## src/rtl/apb4_cmd_master.sv

```systemverilog
`timescale 1ns/1ps
// apb4_cmd_master
//   APB4 requester that turns single command requests into APB4 transfers and
//   returns read data / error status on a valid-ready response channel.
//   Only one transfer is in flight at a time. Misaligned commands are answered
//   with an error without touching the bus. A completer that holds PREADY low
//   for TIMEOUT ACCESS cycles is abandoned (TIMEOUT=0 waits forever).
//
//   state  | meaning
//   -------+-----------------------------------------------------------
//   IDLE   | cmd_ready high, waiting for a command
//   SETUP  | PSEL high, PENABLE low, exactly one cycle
//   ACCESS | PSEL and PENABLE high, waiting for PREADY or timeout
//   RESP   | rsp_valid high, fields held until rsp_ready
//
// Ports
//   PCLK, PRESETn                    clock, async active-low reset
//   cmd_valid/ready/write/addr/wdata/strb   command channel
//   rsp_valid/ready/rdata/err/timeout       response channel
//   PSEL, PENABLE, PWRITE, PADDR, PWDATA, PSTRB, PPROT   APB4 requester outputs
//   PRDATA, PREADY, PSLVERR                              APB4 completer inputs
module apb4_cmd_master #(
    parameter int          ADDR_W    = 32,
    parameter int          DATA_W    = 32,
    parameter int          TIMEOUT   = 64,
    parameter logic [2:0]  PPROT_VAL = 3'd0
) (
    input  logic                  PCLK,
    input  logic                  PRESETn,
    input  logic                  cmd_valid,
    output logic                  cmd_ready,
    input  logic                  cmd_write,
    input  logic [ADDR_W-1:0]     cmd_addr,
    input  logic [DATA_W-1:0]     cmd_wdata,
    input  logic [DATA_W/8-1:0]   cmd_strb,
    output logic                  rsp_valid,
    input  logic                  rsp_ready,
    output logic [DATA_W-1:0]     rsp_rdata,
    output logic                  rsp_err,
    output logic                  rsp_timeout,
    output logic                  PSEL,
    output logic                  PENABLE,
    output logic                  PWRITE,
    output logic [ADDR_W-1:0]     PADDR,
    output logic [DATA_W-1:0]     PWDATA,
    output logic [DATA_W/8-1:0]   PSTRB,
    output logic [2:0]            PPROT,
    input  logic [DATA_W-1:0]     PRDATA,
    input  logic                  PREADY,
    input  logic                  PSLVERR
);

    // Counter only needs to reach TIMEOUT-1; the abort happens on the edge
    // that would have counted the TIMEOUT-th wait cycle.
    localparam int CNT_W = (TIMEOUT > 1) ? $clog2(TIMEOUT) : 1;

    typedef enum logic [1:0] {
        S_IDLE   = 2'd0,
        S_SETUP  = 2'd1,
        S_ACCESS = 2'd2,
        S_RESP   = 2'd3
    } state_t;

    state_t                r_state;
    logic [CNT_W-1:0]      r_wait_cnt;
    logic                  r_psel;
    logic                  r_penable;
    logic                  r_pwrite;
    logic [ADDR_W-1:0]     r_paddr;
    logic [DATA_W-1:0]     r_pwdata;
    logic [DATA_W/8-1:0]   r_pstrb;
    logic                  r_rsp_valid;
    logic [DATA_W-1:0]     r_rsp_rdata;
    logic                  r_rsp_err;
    logic                  r_rsp_timeout;

    logic                  w_timeout_hit;

    assign w_timeout_hit = (TIMEOUT != 0) && (r_wait_cnt == CNT_W'(TIMEOUT - 1));

    always_ff @(posedge PCLK or negedge PRESETn) begin
        if (!PRESETn) begin
            r_state       <= S_IDLE;
            r_wait_cnt    <= '0;
            r_psel        <= 1'b0;
            r_penable     <= 1'b0;
            r_pwrite      <= 1'b0;
            r_paddr       <= '0;
            r_pwdata      <= '0;
            r_pstrb       <= '0;
            r_rsp_valid   <= 1'b0;
            r_rsp_rdata   <= '0;
            r_rsp_err     <= 1'b0;
            r_rsp_timeout <= 1'b0;
        end else begin
            case (r_state)
                S_IDLE: begin
                    if (cmd_valid) begin
                        r_wait_cnt <= '0;
                        if (cmd_addr[1:0] != 2'b00) begin
                            r_rsp_valid   <= 1'b1;
                            r_rsp_err     <= 1'b1;
                            r_rsp_timeout <= 1'b0;
                            r_rsp_rdata   <= '0;
                            r_state       <= S_RESP;
                        end else begin
                            r_psel    <= 1'b1;
                            r_penable <= 1'b0;
                            r_pwrite  <= cmd_write;
                            r_paddr   <= cmd_addr;
                            // Reads carry no write data or strobes on the bus.
                            r_pwdata  <= cmd_write ? cmd_wdata : '0;
                            r_pstrb   <= cmd_write ? cmd_strb : '0;
                            r_state   <= S_SETUP;
                        end
                    end
                end
                S_SETUP: begin
                    r_penable <= 1'b1;
                    r_state   <= S_ACCESS;
                end
                S_ACCESS: begin
                    if (PREADY) begin
                        r_psel        <= 1'b0;
                        r_penable     <= 1'b0;
                        r_rsp_valid   <= 1'b1;
                        r_rsp_err     <= PSLVERR;
                        r_rsp_timeout <= 1'b0;
                        r_rsp_rdata   <= (!r_pwrite && !PSLVERR) ? PRDATA : '0;
                        r_state       <= S_RESP;
                    end else if (w_timeout_hit) begin
                        r_psel        <= 1'b0;
                        r_penable     <= 1'b0;
                        r_rsp_valid   <= 1'b1;
                        r_rsp_err     <= 1'b1;
                        r_rsp_timeout <= 1'b1;
                        r_rsp_rdata   <= '0;
                        r_state       <= S_RESP;
                    end else begin
                        r_wait_cnt <= r_wait_cnt + CNT_W'(1);
                    end
                end
                S_RESP: begin
                    if (rsp_ready) begin
                        r_rsp_valid   <= 1'b0;
                        r_rsp_err     <= 1'b0;
                        r_rsp_timeout <= 1'b0;
                        r_rsp_rdata   <= '0;
                        r_wait_cnt    <= '0;
                        r_state       <= S_IDLE;
                    end
                end
                default: r_state <= S_IDLE;
            endcase
        end
    end

    assign cmd_ready   = (r_state == S_IDLE);
    assign rsp_valid   = r_rsp_valid;
    assign rsp_rdata   = r_rsp_rdata;
    assign rsp_err     = r_rsp_err;
    assign rsp_timeout = r_rsp_timeout;
    assign PSEL        = r_psel;
    assign PENABLE     = r_penable;
    assign PWRITE      = r_pwrite;
    assign PADDR       = r_paddr;
    assign PWDATA      = r_pwdata;
    assign PSTRB       = r_pstrb;
    assign PPROT       = PPROT_VAL;

endmodule

```

## config.mk

```make
export PLATFORM = asap7
export DESIGN_NAME = apb4_cmd_master
export DESIGN_NICKNAME = d
export VERILOG_FILES = /design/src/rtl/apb4_cmd_master.sv
export SDC_FILE = /design/constraint.sdc
export NUM_CORES = 1
export LEC_CHECK = 0
export ABC_AREA = 1
export BUFFER_PORTS_ARGS = -buffer_cell BUFx2_ASAP7_75t_R
export CORE_MARGIN = 0.75
export CORE_UTILIZATION = 52
export CORNER = BC
export DETAILED_ROUTE_END_ITERATION = 10
export PLACE_DENSITY_LB_ADDON = 0.3
export RECOVER_POWER = 25
export SKIP_LAST_GASP = 1
export SLEW_MARGIN = 40
export SYNTH_ARGS = -nofsm -noshare
export SYNTH_HDL_FRONTEND = slang
export SYNTH_SLANG_ARGS = --single-unit
```

## constraint.sdc

```tcl
# times in ps, capacitances in fF
create_clock -name PCLK -period 226 [get_ports PCLK]
set_clock_uncertainty 10 [all_clocks]
set_input_delay 45.2 -clock PCLK [delete_from_list [all_inputs] [get_ports PCLK]]
set_output_delay 45.2 -clock PCLK [all_outputs]
set_load 1 [all_outputs]
```

Word-level counts from Yosys, hierarchy flattened
Index checks and enable logic that the tools add are counted.

word-level totals
  output and inout port bits = 110
  logic and storage cells = 79
  register bits after elaboration = 114
  input port bits = 107

cells by class
  add/subtract/negate cells = 1
  reduce and logical (&&, ||, !) cells = 14
  bitwise gates (word level) = 1
  muxes and demuxes = 40
  equal/unequal tests = 11

operators by type and width
  cell                                            count
  2-to-1 mux 32 bit                               7
  one-hot mux 32 bit (3 select lines)             1
  2-to-1 mux 6 bit                                4
  one-hot mux 6 bit (3 select lines)              1
  2-to-1 mux 1 bit                                15
  one-hot mux 1 bit (3 select lines)              4
  2-to-1 mux 2 bit                                5
  != test 2 bit (second input constant)           5
  AND reduction 5 bit                             2
  one-hot mux 2 bit (4 select lines)              1
  AND reduction 4 bit                             2
  adder 6 x 1 -> 6 bit (second input constant)    1
  == test 6 bit (second input constant)           1
  AND reduction 3 bit                             2
  nonzero test 3 bit                              2
  == test 2 bit (second input constant)           2
  2-to-1 mux 4 bit                                1
  nonzero test 2 bit                              2
  != test 3 bit (second input constant)           1
  == test 2 x 1 -> 1 bit (second input constant)  1
  logical NOT 1 bit                               2
  logical NOT 2 bit                               1
  != test 2 x 1 -> 1 bit (second input constant)  1
  one-hot mux 1 bit (2 select lines)              1
  other kinds (2)                                 2

Depth between registers and ports, before layout
Gate-level depths: netlist of run 1.

  depth in word-level cells = 5
  mapped depth = 8

Worst setup path after synthesis of run 1
OpenSTA, ideal clock, no wires.

  kind = reg2reg
  start = register r_wait_cnt[0]
  end = register r_rsp_rdata[10], in the netlist rsp_rdata[10]
  data required time = 200.7 ps
  path buffers = 1
  cell stages (with the launch flop) = 8
  setup slack = 27.8 ps
  data arrival time = 172.9 ps
  path through = DFFASRHQNx1 -> NOR2x2 -> NAND2x2 -> OAI21x1 -> NAND3x2 -> INVx5 -> BUFx12f -> OAI21x1

between the ends
  cells in the longest elaborated chain, start to end = 3

RTL lines
  what                                  RTL line  source
  start, declared                       65        logic [CNT_W-1:0] r_wait_cnt;
  start signal, assigned                140       r_wait_cnt <= r_wait_cnt + CNT_W'(1);
  == test 6 bit                         79        assign w_timeout_hit = (TIMEOUT != 0) && (r_wait_cnt == CNT_W'(TIMEOUT - 1));
  != test 3 bit (no source line)        n/a
  AND reduction 5 bit (no source line)  n/a
  end signal, assigned                  129       r_rsp_rdata <= (!r_pwrite && !PSLVERR) ? PRDATA : '0;
  end, declared                         73        logic [DATA_W-1:0] r_rsp_rdata;

No other way between the ends.
A chain may end at the register's enable or synchronous reset.

Final worst setup path of run 1
  start = register r_state[0]
  end = register r_rsp_rdata[26], in the netlist rsp_rdata[26]

between the ends
  cells in the longest elaborated chain, start to end = 3
  elaborated cells between the ends (all ways) = 10

RTL lines
  what                                                          RTL line  source
  start, declared                                               64        state_t r_state;
  start signal, assigned                                        83        r_state <= S_IDLE;
  start signal, assigned                                        105       r_state <= S_RESP;
  start signal, assigned                                        114       r_state <= S_SETUP;
  == test 2 bit / logical NOT 2 bit (equally long branches)     96        case (r_state)
  != test 3 bit (no source line), or another cell as far along  n/a
  AND reduction 5 bit (no source line)                          n/a

Several ways; a longest one is shown, not always the timed one.

==> results of run 1 <==
[worst max-delay path: stages (launching register included)]
cell	delay, ps
DFFASRHQNx1	49
BUFx3	27
INVx8	9
NOR2x1	16
AND4x1	28
BUFx6f	26
NAND2x1	14
OAI21x1	8
[layer usage]
layer,up-vias,GRT usage (%),share of wire [%]
M7,-,0,0
M6,0,0,0
M5,0,4.830,4.7
M4,121,5.150,13
M3,604,26.26,50
M2,3533,27.04,32
M1,2537,-,-
[final cells by class]
class,count,share of cell area [%]
tie,117,4.261
clock buffer,27,4.285
sequential,114,35.98
multi-input combinational,233,21.32
inverter,160,5.984
clock inverter,2,0.1214
timing repair buffer,421,25.87
tap,90,2.185
[flip-flops by register name, summed over array words and instances, names as in the netlist]
register and cells:
PADDR 32, PWDATA 32, rsp_rdata 32, r_wait_cnt 6, PSTRB 4, r_state 2, PENABLE 1, PSEL 1
PWRITE 1, rsp_err 1, rsp_timeout 1, rsp_valid 1
[placed cells by master, fill, tap and decap left out, types with 2 or more instances in the layout]
| master | count |
|---|---|
| BUFx2 | 413 |
| INVx1 | 157 |
| DFFASRHQNx1 | 114 |
| TIEHIx1 | 114 |
| NAND2x1 | 46 |
| OAI21x1 | 44 |
| NOR2x1 | 43 |
| OAI22x1 | 39 |
| AO21x1 | 36 |
| BUFx10 | 16 |
| BUFx3 | 6 |
| NOR2x2 | 4 |
| NAND3x1 | 4 |
| AOI21x1 | 4 |
| BUFx12 | 4 |
| BUFx8 | 4 |
| BUFx6f | 4 |
| NAND2x2 | 3 |
| INVx3 | 3 |
| TIELOx1 | 3 |
| XOR2x2 | 2 |
[kinds of logic after synthesis]
family,Yosys count
AND/OR/NAND/NOR,106
other,2
AO/OA/AOI/OAI,124
XOR/XNOR,3
buffers and inverters,186
flip-flops,114
[stage by stage]
stage	power [W]	instances	instance area (µm²)
final	0.003800	1164	120.1
after global routing	0.003917	1164	120.1
after CTS	0.003784	1159	120.2
after detailed placement	0.002782	939	101.0
after global placement	0.002759	939	101.0
after floorplan	0.002390	650	84.64
[what timing repair did]
item,CTS,global route
hold buffers,191,5
hold endpoints to repair,117,5
setup buffers,0,0
setup endpoints to repair,0,0
gates resized for setup,0,0
[power by group]
group / switching [W] / internal [W] / total, W
sequential: 0.000257 / 0.00114 / 0.00140
clock: 0.000300 / 0.000629 / 0.000930
combinational: 0.000748 / 0.000727 / 0.00147
[path summary, 6_finish.rpt]
path,cells past startpoint,slack [ps],endpoint,startpoint
setup / recovery,7,7,rsp_rdata[26],r_state[0]
hold / removal,4,4,rsp_rdata[26],PRDATA[26]
setup reg to reg,7,7,rsp_rdata[26],r_state[0]
hold reg to reg,1,29,rsp_rdata[18],rsp_rdata[18]
max in group asynchronous,3,114,PADDR[5],PRESETn
min in group asynchronous,3,11,rsp_rdata[8],PRESETn
==> flow_summary.toml, run 1 <==
[yosys]
synth_commonest_cells = "INVx1, DFFASRHQNx1, NAND2x1"
yosysMostFrequentCell = "INVx1"
yosysWarnings = 1
synth.distinct_cells = 31
synth_comb_area_leader = "compound AO/OA/AOI/OAI gates"
synth_top_area_share_pct = 54.29
netlist_area_um2 = 79.61
synth_flop_cell = "DFFASRHQNx1"
synth-simple-area-share_pct = 13.30
ys_top_cells_by_area = "DFFASRHQNx1, INVx1, OAI22x1, OAI21x1, NAND2x1"
yosys.area.top_type = "DFFASRHQNx1"
syn_inst = 535
synth_area_per_cell_um2 = 0.1488
ys_seq_area_share_pct = 54.29
ys_ff_latch = 114
synth_compound_area_share_pct = 18.26
synth_xor_area_share_pct = 0.6044
synth-adder-area-share_pct = 0
synth_async_sr_flop_share_pct = 100.0

[critical_path]
end_kind = "flip-flop"
cp_max_fo = 32
worstPathArrival_ps = 252
crit_required_ps = 260
worst_setup_path_start_kind = "flip-flop"
critPathKind = "flip-flop to flip-flop"

[clock_network]
htreeDepth = 4
clk_pin_slew_ps = 10
cts.sinks = 114
cts-root-buf = "BUFx4"
clock_path_buffers = 2
clock_latency_ps = 60
cts_tree = "built"
cts_buffers = 17

[floorplanning]
die_y_um = 13.87
core_area_um2 = 150.2
die_w_um = 13.87
die_area_um2 = 192.4
io_pins = 217
fp-row-count = 45
start_util_pct = 52.98

[routing]
route.m3.wl_um = 996
wl_um = 1973
dr_wl_m4_um = 261
drt_iter0_markers = 204
ant_nets = 0
dr.pass1.iters = 4
drc_errors = 0
vias = 6795
viasPerCell = 5.838
wl_m2_um = 623
wl_per_cell_um = 1.695

[grt]
overflow = 0
grt_max_degree = 61
groute.usage.overall_pct = 12.84
grt_pass1_wl_um = 3175
first_global_vias = 6784

[layout]
nets = 1171
fin_util_pct = 79.94
seqCellArea_um2 = 43.22
multi_input_area_um2 = 25.60
n_antenna_cell = 0
n_fill_cell = 598
area_growth_pct = 50.88
drive_gt1_share_pct = 43.58

[timing]
max_freq_mhz = 4575
setup_ws_ps = 7.416
report.final.hold_viol_count = 0
rsz0062_at_grt = "no"
setup_viol_count_final = 0
tightest_slew_ps = 209.6
slew_viol_final = 0
period_needed_ps = 218.6
slew_headroom_pct = 34.49
tns_ps = 0
holdWs_ps = 3.773
timing.final.crit_share_pct = 96.72

[run_status]
status = "finished, final reports clean"

[placed_design]
place_ws_ps = 17.12
hpwlAfterDp_um = 1255
place_congestion = 0.5890
port_buffers = 213

[pwr]
p_per_area_nw_per_um2 = 31640
leakage_nw = 56.49
ir_drop_mv = 9.775

[job]
maxCapViolations = 0

[worst_hold_path]
hp-class = "primary input to flip-flop"
Note: power is estimated with default switching activity, not from simulation.
==> inputs of run 2 (changes only) <==
Settings changed: ABC_AREA 1 to 0, CORE_UTILIZATION 52 to 51.
Clock period 226 ps to 235 ps, I/O delays scaled along.
==> flow_summary.toml, run 2 <==
[placed_design]
place_congestion = 0.5641
hpwlAfterDp_um = 1242
port_buffers = 213

[timing]
report.final.hold_viol_count = 0
period_needed_ps = 225.8
tightest_slew_ps = 101.2
setup_viol_count_final = 0
timing.final.crit_share_pct = 96.10
tns_ps = 0
rsz0062_at_grt = "no"
slew_headroom_pct = 68.39
max_freq_mhz = 4428
slew_viol_final = 0

[yosys]
synth_async_sr_flop_share_pct = 100.0
ys_ff_latch = 114
ys_top_cells_by_area = "DFFASRHQNx1, AO21x1, INVx1, AO32x1, AND3x1"
netlist_area_um2 = 72.74
synth_top_area_share_pct = 59.41
synth_flop_cell = "DFFASRHQNx1"
synth_xor_area_share_pct = 0
synth_compound_area_share_pct = 17.14
synth_area_per_cell_um2 = 0.1491
synth.distinct_cells = 29
synth-simple-area-share_pct = 12.69
synth_comb_area_leader = "compound AO/OA/AOI/OAI gates"
yosysWarnings = 1
syn_inst = 488
synth-adder-area-share_pct = 0
synth_commonest_cells = "DFFASRHQNx1, INVx1, AO21x1"
ys_seq_area_share_pct = 59.41
yosys.area.top_type = "DFFASRHQNx1"

[critical_path]
path_cells = "AND2x4, BUFx2"
cp_top_family = "flip-flops"
worstPathArrival_ps = 169
crit_required_ps = 178
critPathKind = "flip-flop to output pin"
cp_num_buf_inv = 1
slowest_delay_ps = 64
cp_max_fo = 8
end_kind = "output pin"
worstRegToRegCells = 5
critPathSlowestCell = "DFFASRHQNx1"
worst_setup_path_start_kind = "flip-flop"
cp.depth = 2

[grt]
groute.usage.overall_pct = 12.43
grt_max_degree = 38
overflow = 0
grt_pass1_wl_um = 2860
first_global_vias = 6179

[routing]
drt_iter0_markers = 167
viasPerCell = 6.208
drc_errors = 0
dr.pass1.iters = 5
wl_m2_um = 568
wl_per_cell_um = 1.793
wl_um = 1874
dr_wl_m4_um = 265
vias = 6487
route.m3.wl_um = 962
ant_nets = 0

[clock_network]
cts-root-buf = "BUFx4"
clock_path_buffers = 2
clk_pin_slew_ps = 10
postCtsHoldBufs = 97
cts_tree = "built"
htreeDepth = 4
clock_latency_ps = 60
cts.sinks = 114
postCtsSetupRepairBufs = 0
cts_buffers = 17
cts-resized-gates = 0

[floorplanning]
core_area_um2 = 141.8
die_area_um2 = 180.7
io_pins = 217
fp-row-count = 44
start_util_pct = 51.31
die_y_um = 13.44
die_w_um = 13.44

[pwr]
p_per_area_nw_per_um2 = 29440
leakage_nw = 52.56
ir_drop_mv = 8.231
pwr-share-clk_pct = 28.5
sw_frac_of_total_pct = 30.56
power.internal_w = 0.002239
switching_power_w = 0.0009852
seq_power_share_pct = 35.2
combPwrFrac_pct = 36.2

[layout]
n_fill_cell = 572
nets = 1052
n_antenna_cell = 0
layout_commonest_cell = "BUFx2"
drive_gt1_share_pct = 45.45
area_growth_pct = 50.55
final_cell_mix = "BUFx2, DFFASRHQNx1, TIEHIx1, INVx1, AO21x1"
fin_util_pct = 77.24

[worst_hold_path]
hp-class = "primary input to flip-flop"
hold_depth = 3

[run_status]
status = "finished, final reports clean"

[job]
maxCapViolations = 0
==> run 2: cell count changes after synthesis, sizes merged, moves of 5 or more <==
cell,delta
INV,-45
NAND2,-41
NOR2,-40
OAI21,-40
AND3,+38
OAI22,-38
AO21,+35
AND2,+34
AO32,+34
OR3,+8
BUF,+6
OA21,+6
NAND3,-5
==> run 2: power groups by stage <==
| stage | Combinational (W) | Clock [W] | Sequential [W] |
|---|---|---|---|
| 2_1_floorplan | 0.000720 | 0 | 0.00112 |
| 3_3_place_gp | 0.00109 | 0 | 0.00114 |
| 3_5_place_dp | 0.00110 | 0 | 0.00115 |
| 4_1_cts | 0.00115 | 0.000926 | 0.00113 |
| 5_1_grt | 0.00122 | 0.000953 | 0.00115 |
| 6_report | 0.00117 | 0.000920 | 0.00114 |
==> run 2: stage by stage <==
| step | instances | cell area [µm²] | power (W) | worst slack, ps | hold WS [ps] |
|---|---|---|---|---|---|
| CTS | 1012 | 107.3 | 0.003205 | 7.919 | 0.01497 |
| detailed placement | 884 | 94.65 | 0.002251 | 30.45 | 29.40 |
| finish | 1045 | 109.5 | 0.003224 | 9.166 | 3.860 |
| global placement | 884 | 94.65 | 0.002229 | 32.93 | 28.38 |
| floorplan | 603 | 77.77 | 0.001838 | 50.97 | 20.10 |
| global route | 1045 | 109.5 | 0.003323 | 2.017 | 0.5145 |
==> run 2: kinds of logic (layout without fill, tap and decap cells) <==
| family | after synthesis | in the layout |
|---|---|---|
| DFF | 114 | 114 |
| and+or+nand+nor | 101 | 101 |
| other | 2 | 117 |
| AOI/OAI and AO/OA | 124 | 124 |
| buffers and inverters | 147 | 501 |
==> run 2: worst min-delay path, cell delays in order <==
cell and delay (ps):
BUFx2 11, AND2x2 14, AO21x1 13
==> run 2: final timing paths <==
kind                             startpoint       endpoint  slack (ps)
min in group asynchronous           PRESETn  rsp_rdata[20]          12
worst min-delay path            cmd_addr[4]       PADDR[4]           4
worst max-delay path             r_state[1]      cmd_ready           9
max in group asynchronous           PRESETn     PWDATA[26]         123
worst max register to register   r_state[1]      PADDR[25]          23
worst min register to register  rsp_timeout    rsp_timeout          31
==> run 2: layout make-up <==
| type | count | area (µm²) | area share (%) |
|---|---|---|---|
| timing repair buffer | 355 | 26.30 | 24.02 |
| tap | 88 | 2.566 | 2.343 |
| tie | 117 | 5.118 | 4.673 |
| clock inverter | 1 | 0.07290 | 0.06657 |
| inverter | 115 | 5.074 | 4.633 |
| sequential | 114 | 43.22 | 39.46 |
| multi-input combinational | 225 | 21.70 | 19.81 |
| clock buffer | 30 | 5.468 | 4.993 |
==> run 2: per-layer routing <==
layer  vias up  track usage (%)  part of all wire, %
M7           -                0                    0
M6           0                0                    0
M5           0            4.950                  4.1
M4         115            5.439                   14
M3         613            24.87                   51
M2        3382            26.12                   30
M1        2377                -                    -
==> inputs of run 3 (changes only) <==
Settings changed: CORE_UTILIZATION 51 to 30.
==> flow_summary.toml, run 3 (synthesis results as in run 2) <==
[pwr]
ir_drop_mv = 6.267
power.internal_w = 0.002053
leakage_nw = 51.90
finalPower_w = 0.003093
switching_power_w = 0.001040
pwr-share-clk_pct = 26.1
seq_power_share_pct = 36.5
combPwrFrac_pct = 37.4
sw_frac_of_total_pct = 33.62
p_per_area_nw_per_um2 = 28110

[placed_design]
place_ws_ps = 30.46
port_buffers = 213
place_congestion = 0.5409
hpwlAfterDp_um = 1279

[layout]
nets = 1054
n_fill_cell = 1225
area_growth_pct = 51.27
n_antenna_cell = 0
drive_gt1_share_pct = 45.63
layout_commonest_cell = "BUFx2"
final_cell_mix = "BUFx2, DFFASRHQNx1, TIEHIx1, INVx1, AO21x1"

[routing]
wl_um = 1830
dr_wl_m4_um = 260
wl_m2_um = 693
route.m3.wl_um = 815
dr.pass1.iters = 3
viasPerCell = 5.864
drt_iter0_markers = 177
drc_errors = 0
wl_per_cell_um = 1.704
ant_nets = 0
vias = 6298

[timing]
tns_ps = 0
slew_viol_final = 0
max_freq_mhz = 4407
timing.final.crit_share_pct = 96.57
period_needed_ps = 226.9
report.final.hold_viol_count = 0
tightest_slew_ps = 230.7
slew_headroom_pct = 27.92
holdWs_ps = 1.504
rsz0062_at_grt = "no"
setup_viol_count_final = 0
setup_ws_ps = 8.065

[clock_network]
postCtsHoldBufs = 124
cts.sinks = 114
htreeDepth = 4
cts-resized-gates = 0
clk_pin_slew_ps = 11
cts-root-buf = "BUFx4"
postCtsSetupRepairBufs = 0
cts_buffers = 17
clock_path_buffers = 2
cts_tree = "built"
clock_latency_ps = 60

[grt]
grt_max_degree = 56
groute.usage.overall_pct = 7.701
grt_pass1_wl_um = 2852
first_global_vias = 5839
overflow = 0

[floorplanning]
die_y_um = 17.07
fp-row-count = 57
die_w_um = 17.07
core_area_um2 = 239.3
io_pins = 217
die_area_um2 = 291.4
start_util_pct = 30.39

[critical_path]
crit_required_ps = 178
worstPathArrival_ps = 170
worst_setup_path_start_kind = "flip-flop"
cp_max_fo = 8
end_kind = "output pin"
rrSetupSlack_ps = 24
critPathKind = "flip-flop to output pin"

[worst_hold_path]
hp-class = "primary input to flip-flop"

[job]
maxCapViolations = 0

[run_status]
status = "finished, final reports clean"
[run 3: cell types whose count changed in the layout (fill, tap and decap cells not counted), sizes merged]
cell     change
INV         +11
BUF         -10
CKINVDC      +2
[run 3: path summary, 6_finish.rpt]
check                               from             to  cells after the start
setup / recovery              r_state[1]      cmd_ready                      2
hold / removal               cmd_addr[5]       PADDR[5]                      3
setup reg to reg           r_wait_cnt[0]   rsp_rdata[1]                      5
hold reg to reg              rsp_timeout    rsp_timeout                      1
max in group asynchronous        PRESETn  rsp_rdata[15]                      4
min in group asynchronous        PRESETn     PWDATA[19]                      4
[run 3: final cells by class]
type                            instances  area (µm²)  area share, %
Tap cell                              114       3.324          3.021
Timing Repair Buffer                  357       26.46          24.05
Tie cell                              117       5.118          4.651
Clock buffer                           18       3.441          3.127
Multi-Input combinational cell        225       21.70          19.72
Sequential cell                       114       43.22          39.27
Clock inverter                         14       1.706          1.550
Inverter                              115       5.074          4.611
[run 3: power by group through the flow]
stage / combinational (W) / sequential, W / clock, W
floorplan: 0.000720 / 0.00112 / 0
global placement: 0.00111 / 0.00114 / 0
detailed placement: 0.00111 / 0.00114 / 0
CTS: 0.00116 / 0.00113 / 0.000819
global route: 0.00123 / 0.00114 / 0.000846
finish: 0.00116 / 0.00113 / 0.000806
[run 3: metal layers]
layer	up-vias	track usage (%)	share of wire, %
M7	-	0	0
M6	0	0	0
M5	0	1.732	3.4
M4	99	3.998	14
M3	466	14.16	45
M2	3351	18.28	38
M1	2382	-	-
[run 3: critical path: stages, from the launching register on]
cell,delay (ps)
DFFASRHQNx1,65
AND2x4,29
BUFx2,15
[run 3: stage by stage]
step,utilization [%],area (µm²),instances
after floorplan,-,77.77,603
after global placement,39.88,95.44,911
after detailed placement,39.88,95.44,911
after CTS,45.80,109.6,1067
after global routing,45.97,110.0,1074
final,45.97,110.0,1074
